[config.mk]
export PLATFORM = ihp-sg13g2
export DESIGN_NAME = rpi_pixel_sampler_flat
export DESIGN_NICKNAME = d
export VERILOG_FILES = /design/src/rtl/rpi_pixel_sampler_if.sv /design/src/rtl/rpi_pixel_sampler.sv /design/src/flat_wrapper.sv
export SDC_FILE = /design/constraint.sdc
export NUM_CORES = 1
export LEC_CHECK = 0
export BUFFER_PORTS_ARGS = -buffer_cell sg13g2_buf_2
export CELL_PAD_IN_SITES_DETAIL_PLACEMENT = 1
export CELL_PAD_IN_SITES_GLOBAL_PLACEMENT = 1
export CORE_MARGIN = 20
export CORE_UTILIZATION = 40
export CTS_CLUSTER_SIZE = 5
export DETAILED_ROUTE_END_ITERATION = 12
export PLACE_DENSITY = 0.81
export SLEW_MARGIN = 20
export SYNTH_ARGS = -nofsm -noshare
export SYNTH_HDL_FRONTEND = slang
export SYNTH_SLANG_ARGS = --single-unit
[constraint.sdc]
create_clock -name clk -period 1.1 [get_ports clk]
set_input_delay 0.055 -clock clk [delete_from_list [all_inputs] [get_ports clk]]
set_output_delay 0.055 -clock clk [all_outputs]
set_load 0.03 [all_outputs]
[src/rtl/rpi_pixel_sampler_if.sv]
// Bundles the RPi-side inputs and DAC-side outputs of the pixel sampler.
// The master side drives mode and raw RPi signals; the slave side is the sampler.
interface rpi_pixel_sampler_if #(
  parameter int IN_BITS = 3
);
  logic [1:0]         mode;
  logic               rpi_h_sync;
  logic               rpi_v_sync;
  logic [IN_BITS-1:0] rpi_color;
  logic               h_sync;
  logic               v_sync;
  logic [3:0]         r_out;
  logic [3:0]         g_out;
  logic [3:0]         b_out;
  logic               sample_strobe;

  modport master (
    output mode, rpi_h_sync, rpi_v_sync, rpi_color,
    input  h_sync, v_sync, r_out, g_out, b_out, sample_strobe
  );

  modport slave (
    input  mode, rpi_h_sync, rpi_v_sync, rpi_color,
    output h_sync, v_sync, r_out, g_out, b_out, sample_strobe
  );
endinterface

[src/rtl/rpi_pixel_sampler.sv]
// Samples asynchronous RPi video into the clk domain once per pixel period and
// drives 4-bit DAC levels, with mono, RGB111, colour-bar and black modes.
module rpi_pixel_sampler #(
  parameter int         IN_BITS      = 3,
  parameter int         DIV_LOG2     = 3,
  parameter int         SAMPLE_PHASE = 4,
  parameter logic       SYNC_ACT     = 1'b0,
  parameter logic [3:0] ON_LEVEL     = 4'hF,
  parameter int         BAR_LOG2     = 5
) (
  input  logic clk,
  input  logic rst,
  rpi_pixel_sampler_if.slave io_pix
);
  localparam logic                SYNC_INACT = ~SYNC_ACT;
  localparam logic [DIV_LOG2-1:0] PH_ONE     = DIV_LOG2'(1);
  localparam logic [DIV_LOG2-1:0] PH_SAMPLE  = DIV_LOG2'(SAMPLE_PHASE);
  localparam logic [10:0]         PIX_MAX    = 11'h7FF;

  logic               r_hs_meta, r_hs_s, r_hs_d;
  logic               r_vs_meta, r_vs_s;
  logic [IN_BITS-1:0] r_col_meta, r_col_s, r_col_hold;
  logic [DIV_LOG2-1:0] r_phase;
  logic [10:0]        r_pix_cnt;
  logic [3:0]         r_r_out, r_g_out, r_b_out;
  logic               r_strobe_out, r_h_out, r_v_out;

  logic               w_hs_edge, w_strobe, w_blank;
  logic [2:0]         w_col3, w_bar;
  logic [3:0]         w_r, w_g, w_b;

  assign w_hs_edge = (r_hs_s == SYNC_ACT) && (r_hs_d != SYNC_ACT);
  // A line start wins over a coincident sample point.
  assign w_strobe  = (r_phase == PH_SAMPLE) && !w_hs_edge;
  assign w_blank   = (r_hs_s == SYNC_ACT) || (r_vs_s == SYNC_ACT);
  assign w_bar     = r_pix_cnt[BAR_LOG2+2:BAR_LOG2];

  always_comb begin
    w_col3 = '0;
    w_col3[IN_BITS-1:0] = r_col_hold;
  end

  always_comb begin
    w_r = '0;
    w_g = '0;
    w_b = '0;
    case (io_pix.mode)
      2'b00: begin
        w_r = w_col3[0] ? ON_LEVEL : 4'h0;
        w_g = w_col3[0] ? ON_LEVEL : 4'h0;
        w_b = w_col3[0] ? ON_LEVEL : 4'h0;
      end
      2'b01: begin
        w_r = w_col3[0] ? ON_LEVEL : 4'h0;
        w_g = w_col3[1] ? ON_LEVEL : 4'h0;
        w_b = w_col3[2] ? ON_LEVEL : 4'h0;
      end
      2'b10: begin
        w_r = w_bar[0] ? ON_LEVEL : 4'h0;
        w_g = w_bar[1] ? ON_LEVEL : 4'h0;
        w_b = w_bar[2] ? ON_LEVEL : 4'h0;
      end
      default: ;
    endcase
    if (w_blank) begin
      w_r = '0;
      w_g = '0;
      w_b = '0;
    end
  end

  always_ff @(posedge clk or posedge rst) begin
    if (rst) begin
      r_hs_meta  <= SYNC_INACT;
      r_hs_s     <= SYNC_INACT;
      r_hs_d     <= SYNC_INACT;
      r_vs_meta  <= SYNC_INACT;
      r_vs_s     <= SYNC_INACT;
      r_col_meta <= '0;
      r_col_s    <= '0;
    end else begin
      r_hs_meta  <= io_pix.rpi_h_sync;
      r_hs_s     <= r_hs_meta;
      r_hs_d     <= r_hs_s;
      r_vs_meta  <= io_pix.rpi_v_sync;
      r_vs_s     <= r_vs_meta;
      r_col_meta <= io_pix.rpi_color;
      r_col_s    <= r_col_meta;
    end
  end

  always_ff @(posedge clk or posedge rst) begin
    if (rst) begin
      r_phase    <= '0;
      r_pix_cnt  <= '0;
      r_col_hold <= '0;
    end else if (w_hs_edge) begin
      r_phase    <= '0;
      r_pix_cnt  <= '0;
    end else begin
      r_phase <= r_phase + PH_ONE;
      if (w_strobe) begin
        r_col_hold <= r_col_s;
        // Saturate so long lines park on the last bar instead of wrapping.
        if (r_pix_cnt != PIX_MAX) r_pix_cnt <= r_pix_cnt + 11'd1;
      end
    end
  end

  always_ff @(posedge clk or posedge rst) begin
    if (rst) begin
      r_r_out      <= '0;
      r_g_out      <= '0;
      r_b_out      <= '0;
      r_strobe_out <= 1'b0;
      r_h_out      <= SYNC_INACT;
      r_v_out      <= SYNC_INACT;
    end else begin
      r_r_out      <= w_r;
      r_g_out      <= w_g;
      r_b_out      <= w_b;
      r_strobe_out <= w_strobe;
      r_h_out      <= r_hs_s;
      r_v_out      <= r_vs_s;
    end
  end

  assign io_pix.r_out         = r_r_out;
  assign io_pix.g_out         = r_g_out;
  assign io_pix.b_out         = r_b_out;
  assign io_pix.sample_strobe = r_strobe_out;
  assign io_pix.h_sync        = r_h_out;
  assign io_pix.v_sync        = r_v_out;
endmodule

[src/flat_wrapper.sv]
// flat-port wrapper written by rule: the top's interface ports become plain ports
module rpi_pixel_sampler_flat 
#(
  parameter int         IN_BITS      = 3,
  parameter int         DIV_LOG2     = 3,
  parameter int         SAMPLE_PHASE = 4,
  parameter logic       SYNC_ACT     = 1'b0,
  parameter logic [3:0] ON_LEVEL     = 4'hF,
  parameter int         BAR_LOG2     = 5
)
  (clk, rst, io_pix_mode, io_pix_rpi_h_sync, io_pix_rpi_v_sync, io_pix_rpi_color, io_pix_h_sync, io_pix_v_sync, io_pix_r_out, io_pix_g_out, io_pix_b_out, io_pix_sample_strobe);
  rpi_pixel_sampler_if #(.IN_BITS(IN_BITS)) io_pix_i ();
  input  logic clk;
  input  logic rst;
  input wire logic [$bits(io_pix_i.mode)-1:0] io_pix_mode;
  input wire logic [$bits(io_pix_i.rpi_h_sync)-1:0] io_pix_rpi_h_sync;
  input wire logic [$bits(io_pix_i.rpi_v_sync)-1:0] io_pix_rpi_v_sync;
  input wire logic [$bits(io_pix_i.rpi_color)-1:0] io_pix_rpi_color;
  output wire logic [$bits(io_pix_i.h_sync)-1:0] io_pix_h_sync;
  output wire logic [$bits(io_pix_i.v_sync)-1:0] io_pix_v_sync;
  output wire logic [$bits(io_pix_i.r_out)-1:0] io_pix_r_out;
  output wire logic [$bits(io_pix_i.g_out)-1:0] io_pix_g_out;
  output wire logic [$bits(io_pix_i.b_out)-1:0] io_pix_b_out;
  output wire logic [$bits(io_pix_i.sample_strobe)-1:0] io_pix_sample_strobe;
  assign io_pix_i.mode = io_pix_mode;
  assign io_pix_i.rpi_h_sync = io_pix_rpi_h_sync;
  assign io_pix_i.rpi_v_sync = io_pix_rpi_v_sync;
  assign io_pix_i.rpi_color = io_pix_rpi_color;
  assign io_pix_h_sync = io_pix_i.h_sync;
  assign io_pix_v_sync = io_pix_i.v_sync;
  assign io_pix_r_out = io_pix_i.r_out;
  assign io_pix_g_out = io_pix_i.g_out;
  assign io_pix_b_out = io_pix_i.b_out;
  assign io_pix_sample_strobe = io_pix_i.sample_strobe;
  rpi_pixel_sampler #(.IN_BITS(IN_BITS), .DIV_LOG2(DIV_LOG2), .SAMPLE_PHASE(SAMPLE_PHASE), .SYNC_ACT(SYNC_ACT), .ON_LEVEL(ON_LEVEL), .BAR_LOG2(BAR_LOG2)) u_core (.clk(clk), .rst(rst), .io_pix(io_pix_i));
endmodule
# After elaboration in Yosys (flattened, before gate mapping)
# Cells that the tools add are included.
[word_totals]
out_inout_bits = 15
reg_bits = 42
elab_cells = 50
[op_classes]
muxes = 16
reduce_logical = 10
add_sub_neg = 2
n_eq_ne = 4
bitwise = 3
[ops]
columns = ["operator", "count"]
rows = [
  ["4-bit two-way mux", 9],
  ["11-bit two-way mux", 3],
  ["4-bit case mux with 3 select lines", 2],
  ["11-bit by 1-bit adder with 11-bit output, second input constant", 1],
  ["11-bit inequality test, second input constant", 1],
  ["4-bit case mux with 2 select lines", 1],
  ["2-bit AND reduction", 2],
  ["2-bit nonzero test", 2],
  ["3-bit by 1-bit adder with 3-bit output, second input constant", 1],
  ["3-bit == test, second input constant", 1],
  ["3-bit two-way mux", 1],
  ["1-bit inverter", 3],
  ["2-bit by 1-bit == test with 1-bit output, second input constant", 1],
  ["2-bit == test, second input constant", 1],
  ["1-bit logical AND", 2],
  ["2-bit logical NOT", 1],
  ["2-bit OR reduction", 1],
  ["1-bit logical NOT", 1],
  ["1-bit logical OR", 1],
]

# Depth between registers and ports, before layout
# Gate-level depths: netlist of the first run.
[logic_depth]
ltp_word = 6
depth_mapped = 4
mapped_depth_nobuf = 4

# Worst setup path after synthesis of the first run
# Ideal clock, no wire load.
[synth_path]
kind = "flip-flop to flip-flop"
start = "reg u_core.r_pix_cnt[1]"
end = "reg u_core.r_pix_cnt[1]"
path_stages_with_launch = 5
synth_period_minus_slack_ps = 1005
path_slack_ps = 95
arrival_ps = 887
path_buffers = 0
t_required_ps = 982
path_cell_list = "dfrbpq_1 nand3_1 or4_1 and3_1 mux2_1"
[synth_between]
elab_chain_len = 4
[synth_lines]
columns = ["element", "line", "source"]
rows = [
  ["start: declaration", "rpi_pixel_sampler.sv:24", "logic [10:0] r_pix_cnt;"],
  ["start signal: assignment", "rpi_pixel_sampler.sv:105", "if (r_pix_cnt != PIX_MAX) r_pix_cnt <= r_pix_cnt + 11'd1;"],
  ["11-bit by 1-bit adder with 11-bit output", "rpi_pixel_sampler.sv:105", ""],
  ["11-bit two-way mux", "rpi_pixel_sampler.sv:105", ""],
  ["11-bit two-way mux", "rpi_pixel_sampler.sv:102", "if (w_strobe) begin"],
  ["11-bit two-way mux", "rpi_pixel_sampler.sv:97", "end else if (w_hs_edge) begin"],
]
# Parallel ways exist; a longest one is shown, timed or not. The select of a mux whose other input is x is not followed.
# A chain may end at the register's enable or synchronous reset.

# Worst setup path in the final report of the first run
[layout_path]
start = "reg u_core.r_pix_cnt[0]"
end = "reg u_core.r_pix_cnt[9]"
# Same word-level chain as after synthesis.

==> impl_metrics.env, run 1 <==
export IMPL_status="finished clean"
export IMPL_portBuffers=23
export IMPL_crit_top_cell="buf_2"
export IMPL_synthTopCellsByArea="dfrbpq_1 64%, a21oi_1 3.6%, mux2_1 3.6%"
export IMPL_grt_max_degree=9
export IMPL_pre_cts_ws_ns=0.0114
export IMPL_grt_usage_pct=4.72
export IMPL_p_total_mw=2.80
export IMPL_drt_total_wl_mm=4.54
export IMPL_cts_reportedPaths_clkPinSlew_ns=0.04
export IMPL_max_slew_margin_pct=91.3
export IMPL_hold_viol=0
export IMPL_grt_metal2_usage_pct=12.5
export IMPL_slowest_delay_ns=0.20
export IMPL_ys_top_cells_by_count="33 x dfrbpq_1, 11 x nor2_1, 10 x a21oi_1, 10 x buf_1, 10 x nor3_1"
export IMPL_pwr_share_clk_pct=21.6
export IMPL_via_per_inst=5.78
export IMPL_hold_path_class="in2reg"
export IMPL_post_drt_wl_per_cell_um=24.6
export IMPL_syn2layout_area_growth_pct=24.6
export IMPL_power_switching_mw=0.523
export IMPL_ir_drop_mv=4.64
export IMPL_antenna_found_initial=0
export IMPL_dpl_cell_count=154
export IMPL_tightestPinTransition_ns=0.218
export IMPL_crit_chain="nand3_1, buf_2, nor4_2, buf_2, and4_1, nor3_2"
export IMPL_use_metal4_pct=0
export IMPL_cts_buffers=9
export IMPL_crit_type="reg2reg"
export IMPL_drive_gt1_share_pct=26.5
export IMPL_period_share_pct=95.7
export IMPL_cellPowerDensity_nw_per_um2=894
export IMPL_antenna_cells=0
export IMPL_combPwrFrac_pct=10.8
export IMPL_grt_busiest_layer="Metal2"
export IMPL_crit_slowest_cell="dfrbpq_2"
export IMPL_dr_pass1_iters=4
export IMPL_route_detailed_drc=0
export IMPL_clock_skew_ns=0.00294
export IMPL_setup_viol=0
export IMPL_p_leak_nw=174
export IMPL_layout_cells_non_filler=185
export IMPL_cts_sinks=33
export IMPL_finalNetCount=189
export IMPL_insertion_delay_ns=0.22
export IMPL_metal3_usage_pct=7.06
export IMPL_synth_ff_type="dfrbpq_1"
export IMPL_crit_path_start_kind="flip-flop"
export IMPL_die_area_um2=14200
export IMPL_regArea_um2=1630
export IMPL_cts_tree="done"
export IMPL_grt_pass1_vias=1118
export IMPL_tns_ns=0
export IMPL_synth_top_cell_by_area="dfrbpq_1"
export IMPL_syn_area_per_cell_um2=20.1
export IMPL_cts_buffer_depth=2
export IMPL_hpwl_mm=3.34
export IMPL_intPower_mw=2.28
export IMPL_synth_top_area_share_pct=64.4
export IMPL_n_fill_cell=402
export IMPL_multi_input_area_um2=797
export IMPL_cp_data_required_time_ns=1.20
export IMPL_num_vias=1069
export IMPL_utilization_pct=52.6
export IMPL_rows=20
export IMPL_p_seq_share_pct=67.5
export IMPL_cp_max_fo=4
export IMPL_yosysMostFrequentCell="dfrbpq_1"
export IMPL_crit_path_end_kind="flip-flop"
export IMPL_netlist_instances=125
export IMPL_design_core_area_um2=5950
export IMPL_worst_slack_ns=0.0472
export IMPL_worstPathArrival_ns=1.15
export IMPL_netlist_area_um2=2510
export IMPL_seq_area_frac_synth_pct=64.4
export IMPL_place_congestion=0.547
export IMPL_die_w_um=119
export IMPL_io_pins=24
export IMPL_fmax_mhz=950
export IMPL_netSwitchingFraction_pct=18.7
export IMPL_cap_violations=0
export IMPL_synth_cell_type_count=24
export IMPL_htree_levels=3
export IMPL_initial_core_util_pct=42.2
export IMPL_taps=0
export IMPL_ant_nets=0
export IMPL_synth_seq_cells=33
export IMPL_first_iter_violations=55
export IMPL_syn_nets=134
export IMPL_yosysWarnings=1
export IMPL_fin_worst_hold_slack_ns=0.0606
export IMPL_slew_viol_final=0
export IMPL_crit_family="simple AND/OR/NAND/NOR gates"
export IMPL_cts_root_buf="buf_4"
export IMPL_die_h_um=119
export IMPL_grt_pass1_wl_mm=7.06
export IMPL_place_area_um2=2770
export IMPL_postLayoutCellArea_um2=3130
export IMPL_path_buf_inv=2
export IMPL_drv_fanout=0
export IMPL_fin_crit_ns=1.05
export IMPL_overflow=0
==> tightest hold or removal path: cells and delay by family <==
family | cells | cell delay [ns]
simple gates | 1 | 0.04
compound gates | 1 | 0.08
buf+inv | 1 | 0.08
==> path summary, 6_finish.rpt <==
| kind | from | slack [ns] | depth (start not counted) | to |
|---|---|---|---|---|
| max in group asynchronous | rst | 0.58 | 4 | u_core.r_col_hold[1] |
| min | io_pix_mode[1] | 0.06 | 3 | u_core.io_pix.r_out[2] |
| min in group asynchronous | rst | 0.17 | 2 | u_core.r_pix_cnt[3] |
| min reg2reg | u_core.r_col_meta[0] | 0.19 | 0 | u_core.r_col_s[0] |
| max reg2reg | u_core.r_pix_cnt[0] | 0.05 | 6 | u_core.r_pix_cnt[9] |
| max | u_core.r_pix_cnt[0] | 0.05 | 6 | u_core.r_pix_cnt[9] |
==> what timing repair did <==
action	4_1_cts	5_1_grt
hold buffers	5	0
gates cloned	0	0
endpoints found under the hold margin	5	0
pin swaps	4	9
setup endpoints to repair	4	5
gates resized for setup	0	11
setup buffers	2	8
==> layout by cell type (no fill, tap or decap), types with 2 or more instances in the layout <==
cell and count:
nand3_1 5, dfrbpq_2 5, buf_1 22, a21oi_1 9
nor2b_1 6, and3_1 3, dfrbpq_1 28, dlygate4sd3_1 5
buf_4 9, a221oi_1 2, mux2_1 5, xnor2_1 3
nor3_2 3, nor2_1 11, nor4_2 2, buf_2 28
inv_1 15, nand2_1 6, and4_1 2, nor3_1 7
==> logic make-up after synthesis <==
group           after synthesis  share of synthesized area [%]
xor+xnor                      4                           2.31
flops                        33                           64.4
compound gates               13                           5.13
buf+inv                      19                           4.99
simple gates                 51                           19.6
mux                           5                           3.61
==> state kept, by name, summed over array words and instances, names as in the netlist <==
register / cells
u_core.io_pix.b_out: 1
u_core.io_pix.g_out: 1
u_core.io_pix.r_out: 1
u_core.io_pix.sample_strobe: 1
u_core.io_pix.v_sync: 1
u_core.r_col_hold: 3
u_core.r_col_meta: 3
u_core.r_col_s: 3
u_core.r_hs_d: 1
u_core.r_hs_meta: 1
u_core.r_hs_s: 1
u_core.r_phase: 3
u_core.r_pix_cnt: 11
u_core.r_vs_meta: 1
u_core.r_vs_s: 1
==> final cells by class <==
| class | instances | share of cell area, % |
|---|---|---|
| Sequential cell | 33 | 51.9 |
| Multi-Input combinational cell | 73 | 25.4 |
| Inverter | 8 | 1.39 |
| Clock inverter | 7 | 1.22 |
| Timing Repair Buffer | 55 | 15.8 |
| Clock buffer | 9 | 4.17 |
==> metal layers <==
metal,vias to the layer above,share of wire (%),routed length [um]
Metal1,561,-,-
Metal2,498,57,2590
Metal3,10,42,1920
Metal4,0,0.66,30
Metal5,-,0,0
==> power by group through the flow <==
| stage | Sequential (mW) | Combinational, mW | Clock [mW] |
|---|---|---|---|
| after detailed placement | 1.91 | 0.282 | 0 |
| after global placement | 1.90 | 0.268 | 0 |
| after global routing | 1.91 | 0.333 | 0.684 |
| after floorplan | 1.88 | 0.211 | 0 |
| after CTS | 1.89 | 0.295 | 0.630 |
| final | 1.89 | 0.303 | 0.606 |
(Power assumes the default switching activity.)
==> run 2, diff against run 1 <==
- ABC_AREA: unset -> 1
- PLACE_DENSITY: 0.81 -> 0.83
==> impl_metrics.env, run 2 <==
export IMPL_layout_cells_non_filler=218
export IMPL_grt_pass1_vias=1223
export IMPL_reg2reg_depth=9
export IMPL_intPower_mw=2.29
export IMPL_regMostFlops="u_core.r_pix_cnt"
export IMPL_cp_max_fo=3
export IMPL_fin_crit_ns=1.17
export IMPL_drv_fanout=0
export IMPL_cts_buffers=9
export IMPL_fmax_mhz=851
export IMPL_slew_viol_final=0
export IMPL_netlist_instances=154
export IMPL_yosysWarnings=1
export IMPL_netSwitchingFraction_pct=19.1
export IMPL_grt_max_degree=9
export IMPL_htree_levels=3
export IMPL_rsz0062_at_grt="true"
export IMPL_drt_total_wl_mm=5.03
export IMPL_cts_tree="done"
export IMPL_via_per_inst=5.33
export IMPL_insertion_delay_ns=0.22
export IMPL_critPathCapture="u_core.r_pix_cnt[3]"
export IMPL_finalNetCount=222
export IMPL_n_fill_cell=419
export IMPL_cts_buffer_depth=2
export IMPL_ys_top_cells_by_count="33 x dfrbpq_1, 30 x nand2_1, 20 x inv_1"
export IMPL_worstPathArrival_ns=1.27
export IMPL_violations="setup timing"
export IMPL_ir_drop_mv=3.31
export IMPL_period_share_pct=107
export IMPL_multi_input_area_um2=806
export IMPL_io_pins=24
export IMPL_p_leak_nw=170
export IMPL_grt_usage_pct=5.19
export IMPL_synth_ff_type="dfrbpq_1"
export IMPL_status="complete, but fails checks"
export IMPL_rows=20
export IMPL_taps=0
export IMPL_cap_violations=0
export IMPL_syn2layout_area_growth_pct=23.9
export IMPL_cp_data_required_time_ns=1.20
export IMPL_hpwl_mm=3.78
export IMPL_grt_pass1_wl_mm=7.97
export IMPL_synth_top_cell_by_area="dfrbpq_1"
export IMPL_cellPowerDensity_nw_per_um2=876
export IMPL_cts_reportedPaths_clkPinSlew_ns=0.04
export IMPL_num_vias=1162
export IMPL_cts_root_buf="buf_4"
export IMPL_cts_sinks=33
export IMPL_power_switching_mw=0.541
export IMPL_combPwrFrac_pct=12.4
export IMPL_p_seq_share_pct=66.0
export IMPL_design_core_area_um2=6060
export IMPL_startpoint="u_core.r_pix_cnt[1]"
export IMPL_final_cell_mix="30 x nand2_1, 30 x dfrbpq_1, 28 x buf_1"
export IMPL_setup_viol=10
export IMPL_post_drt_wl_per_cell_um=23.1
export IMPL_crit_path_start_kind="flip-flop"
export IMPL_synth_top_area_share_pct=62.0
export IMPL_synth_cell_type_count=17
export IMPL_dr_pass1_iters=4
export IMPL_utilization_pct=53.3
export IMPL_die_h_um=121
export IMPL_overflow=0
export IMPL_portBuffers=23
export IMPL_crit_type="reg2reg"
export IMPL_hold_path_class="in2reg"
export IMPL_clock_skew_ns=0.00848
export IMPL_syn_area_per_cell_um2=16.9
export IMPL_place_congestion=0.505
export IMPL_yosysMostFrequentCell="dfrbpq_1"
export IMPL_die_area_um2=14600
export IMPL_route_detailed_drc=0
export IMPL_syn_nets=163
export IMPL_crit_path_end_kind="flip-flop"
export IMPL_dpl_cell_count=192
export IMPL_worst_slack_ns=-0.0745
export IMPL_synth_seq_cells=33
export IMPL_netlist_area_um2=2610
export IMPL_antenna_found_initial=0
export IMPL_regArea_um2=1620
export IMPL_worstReg2RegEnd="u_core.r_pix_cnt[3]"
export IMPL_first_iter_violations=62
export IMPL_initial_core_util_pct=43.0
export IMPL_synthTopCellsByArea="dfrbpq_1 62%, nand2_1 8.4%, nor2_1 5.3%"
export IMPL_r2r_slack_ns=-0.07
export IMPL_die_w_um=121
export IMPL_seq_area_frac_synth_pct=62.0
export IMPL_pre_cts_ws_ns=-0.126
export IMPL_tightestPinTransition_ns=0.192
export IMPL_drive_gt1_share_pct=22.0
export IMPL_hold_viol=0
export IMPL_pwr_share_clk_pct=21.6
export IMPL_ant_nets=0
export IMPL_largest_reg_flops=11
export IMPL_max_slew_margin_pct=92.4
export IMPL_antenna_cells=0
export IMPL_rr_startpoint="u_core.r_pix_cnt[1]"
==> run 2: cell count changes after synthesis, sizes merged, moves of 2 or more <==
cell | before | now
a21oi | 10 | 1
and3 | 3 | 0
and4 | 2 | 0
inv | 8 | 20
mux2 | 5 | 3
nand2 | 6 | 33
nand3 | 5 | 10
nor2 | 11 | 19
nor2b | 6 | 4
nor3 | 10 | 13
nor4 | 3 | 0
xnor2 | 3 | 0
==> run 2: logic make-up after synthesis <==
| group | Yosys count | synth area share (%) |
|---|---|---|
| AND/OR/NAND/NOR | 83 | 26.6 |
| flip-flops | 33 | 62.0 |
| buffers and inverters | 31 | 7.52 |
| AO/OA/AOI/OAI | 4 | 1.81 |
| multiplexers | 3 | 2.09 |
==> run 2: worst min-delay path by stage <==
stage / from / end / slack [ns] / cells past startpoint
finish: io_pix_mode[1] / u_core.io_pix.r_out[2] / 0.08 / 4
global route: io_pix_mode[1] / u_core.io_pix.r_out[2] / 0.06 / 4
CTS: io_pix_mode[1] / u_core.io_pix.r_out[2] / 0.06 / 4
detailed placement: io_pix_rpi_color[2] / u_core.r_col_meta[2] / 0.15 / 1
global placement: io_pix_rpi_color[1] / u_core.r_col_meta[1] / 0.15 / 1
floorplan: io_pix_rpi_color[0] / u_core.r_col_meta[0] / 0.09 / 0
==> run 2: final cells by class <==
type                            count  area share [%]
Clock inverter                      7            1.18
Inverter                           20            3.48
Multi-Input combinational cell     90            24.9
Clock buffer                        9            4.04
Sequential cell                    33            50.2
Timing Repair Buffer               59            16.1
==> run 2: metal layers <==
layer | up-vias | wire length, um | GRT usage, %
Metal5 | - | 0 | 0
Metal4 | 0 | 147 | 0.265
Metal3 | 23 | 2070 | 7.66
Metal2 | 511 | 2820 | 13.6
Metal1 | 628 | - | -
==> run 2: through the flow <==
step                      power, mW  setup TNS (ns)  cell area, um2  hold slack, ns
after floorplan                2.08               0            2610          0.0872
after CTS                      2.85          -0.363            3200          0.0593
after global routing           2.94           -1.73            3230          0.0583
after global placement         2.19               0            2920           0.146
after detailed placement       2.21           -1.02            2920           0.147
final                          2.83          -0.611            3230          0.0758
==> run 2: what timing repair did <==
action                                  CTS  global route
resized for setup                         7             2
hold buffers                              5             0
pin swaps                                 2             1
endpoints found under the setup margin   11            14
endpoints found under the hold margin     5             0
setup buffers                             3             3
==> run 2: critical path, stage by stage (launching register included) <==
cell	delay, ns
dfrbpq_2	0.20
nand2_2	0.06
nor3_2	0.10
nand4_1	0.16
nor3_2	0.12
nand3_1	0.14
nand2_2	0.07
buf_2	0.10
nand2_1	0.06
nand2_1	0.04
==> run 2: power groups by stage <==
| stage | Clock (mW) | Sequential [mW] | Combinational (mW) |
|---|---|---|---|
| after floorplan | 0 | 1.88 | 0.203 |
| after global placement | 0 | 1.87 | 0.317 |
| after detailed placement | 0 | 1.88 | 0.335 |
| after CTS | 0.632 | 1.87 | 0.352 |
| after global routing | 0.679 | 1.88 | 0.383 |
| final | 0.611 | 1.87 | 0.351 |
==> run 3, diff against run 2 <==
- CORE_MARGIN: 20 -> unset
==> impl_metrics.env, run 3 (synthesis gave the netlist of run 2 again) <==
export IMPL_status="complete, but fails checks"
export IMPL_violations="setup timing"
export IMPL_cts_tree="done"
export IMPL_grt_pass1_vias=1252
export IMPL_worstPathArrival_ns=1.32
export IMPL_multi_input_area_um2=831
export IMPL_layout_cells_non_filler=218
export IMPL_ant_nets=0
export IMPL_setup_viol=11
export IMPL_die_area_um2=13400
export IMPL_rsz0062_at_grt="true"
export IMPL_hpwl_mm=3.58
export IMPL_final_common_cell="dfrbpq_1"
export IMPL_rr_startpoint="u_core.r_pix_cnt[1]"
export IMPL_cellPowerDensity_nw_per_um2=880
export IMPL_die_h_um=116
export IMPL_fmax_mhz=822
export IMPL_taps=0
export IMPL_fin_crit_ns=1.22
export IMPL_die_w_um=116
export IMPL_syn2layout_area_growth_pct=25.3
export IMPL_drt_total_wl_mm=5.10
export IMPL_grt_max_degree=9
export IMPL_ir_drop_mv=8.16
export IMPL_max_slew_margin_pct=90.1
export IMPL_utilization_pct=53.9
export IMPL_antenna_cells=0
export IMPL_hold_start="io_pix_mode[1]"
export IMPL_final_cell_mix="32 x dfrbpq_1, 27 x inv_1, 27 x buf_2"
export IMPL_rows=20
export IMPL_route_detailed_drc=0
export IMPL_io_pins=24
export IMPL_cap_violations=0
export IMPL_post_drt_wl_per_cell_um=23.4
export IMPL_crit_path_end_kind="flip-flop"
export IMPL_hold_path_end="u_core.io_pix.r_out[2]"
export IMPL_num_vias=1214
export IMPL_cts_reportedPaths_clkPinSlew_ns=0.04
export IMPL_n_fill_cell=429
export IMPL_dr_pass1_iters=4
export IMPL_slew_viol_final=0
export IMPL_crit_path_start_kind="flip-flop"
export IMPL_cts_buffer_depth=2
export IMPL_dpl_cell_count=189
export IMPL_portBuffers=23
export IMPL_tightestPinTransition_ns=0.248
export IMPL_fin_worst_hold_slack_ns=0.0778
export IMPL_reg2reg_depth=9
export IMPL_r2r_slack_ns=-0.12
export IMPL_overflow=0
export IMPL_insertion_delay_ns=0.22
export IMPL_holdPathStages=4
export IMPL_grt_pass1_wl_mm=8.04
export IMPL_cp_max_fo=3
export IMPL_worst_slack_ns=-0.116
export IMPL_cp_data_required_time_ns=1.21
export IMPL_clock_skew_ns=0.00792
export IMPL_finalNetCount=222
export IMPL_place_congestion=0.527
export IMPL_crit_type="reg2reg"
export IMPL_drv_fanout=0
export IMPL_antenna_found_initial=0
export IMPL_design_core_area_um2=6060
export IMPL_first_iter_violations=88
export IMPL_cts_buffers=9
export IMPL_p_leak_nw=168
export IMPL_cts_sinks=33
export IMPL_regMostFlops="u_core.r_pix_cnt"
export IMPL_htree_levels=3
export IMPL_hold_path_class="in2reg"
export IMPL_period_share_pct=111
export IMPL_regArea_um2=1620
export IMPL_largest_reg_flops=11
export IMPL_hold_viol=0
export IMPL_drive_gt1_share_pct=23.9
export IMPL_cts_root_buf="buf_4"
export IMPL_via_per_inst=5.57
export IMPL_initial_core_util_pct=43.0
export IMPL_worstReg2RegEnd="u_core.r_pix_cnt[9]"
export IMPL_grt_usage_pct=5.56
[run 3: final cells by class]
class	instances	share of cell area [%]
Sequential cell	33	49.6
Multi-Input combinational cell	90	25.4
Timing Repair Buffer	59	16.5
Clock buffer	9	4.00
Inverter	20	3.33
Clock inverter	7	1.17
[run 3: through the flow]
stage	setup TNS, ns	area, um2	power, mW	worst slack (ns)
after floorplan	0	2610	2.08	0.00875
after global placement	-0.0655	2900	2.18	-0.0185
after detailed placement	-0.426	2900	2.21	-0.0574
after CTS	-0.453	3220	2.88	-0.0685
after global routing	-2.90	3270	3.00	-0.298
final	-1.04	3270	2.88	-0.116
[run 3: worst max-delay path by stage]
stage                        start                   to  slack (ns)
6_report       u_core.r_pix_cnt[1]  u_core.r_pix_cnt[9]       -0.12
5_1_grt        u_core.r_pix_cnt[1]  u_core.r_pix_cnt[6]       -0.30
4_1_cts        u_core.r_pix_cnt[1]  u_core.r_pix_cnt[9]       -0.07
3_5_place_dp   u_core.r_pix_cnt[1]  u_core.r_pix_cnt[3]       -0.06
3_3_place_gp   u_core.r_pix_cnt[1]  u_core.r_pix_cnt[2]       -0.02
2_1_floorplan  u_core.r_pix_cnt[0]  u_core.r_pix_cnt[8]       0.009
[run 3: worst max-delay path, stage by stage (launching register included)]
cell and delay, ns:
dfrbpq_2 0.20, nand2_2 0.07, nor3_2 0.11, nand4_1 0.16
nor3_2 0.12, nand3_1 0.15, nand2_2 0.08, buf_2 0.10
nand2_1 0.06, nand2_2 0.04
[run 3: metal layers]
metal | vias up | global-route usage (%) | routed length, um
Metal2 | 544 | 15.3 | 2920
Metal1 | 631 | - | -
Metal5 | - | 0 | 0
Metal3 | 39 | 7.91 | 1990
Metal4 | 0 | 0 | 181
[run 3: what timing repair did]
item,CTS,global route
setup buffers,5,3
resized for setup,9,5
endpoints found under the hold margin,5,0
setup endpoints to repair,11,11
pin swaps,4,3
hold buffers,5,0
[run 3: power by group]
group	total (mW)	switching, mW	internal, mW
clock	0.633	0.314	0.319
combinational	0.381	0.210	0.171
sequential	1.86	0.0519	1.81
total	2.88	0.576	2.30
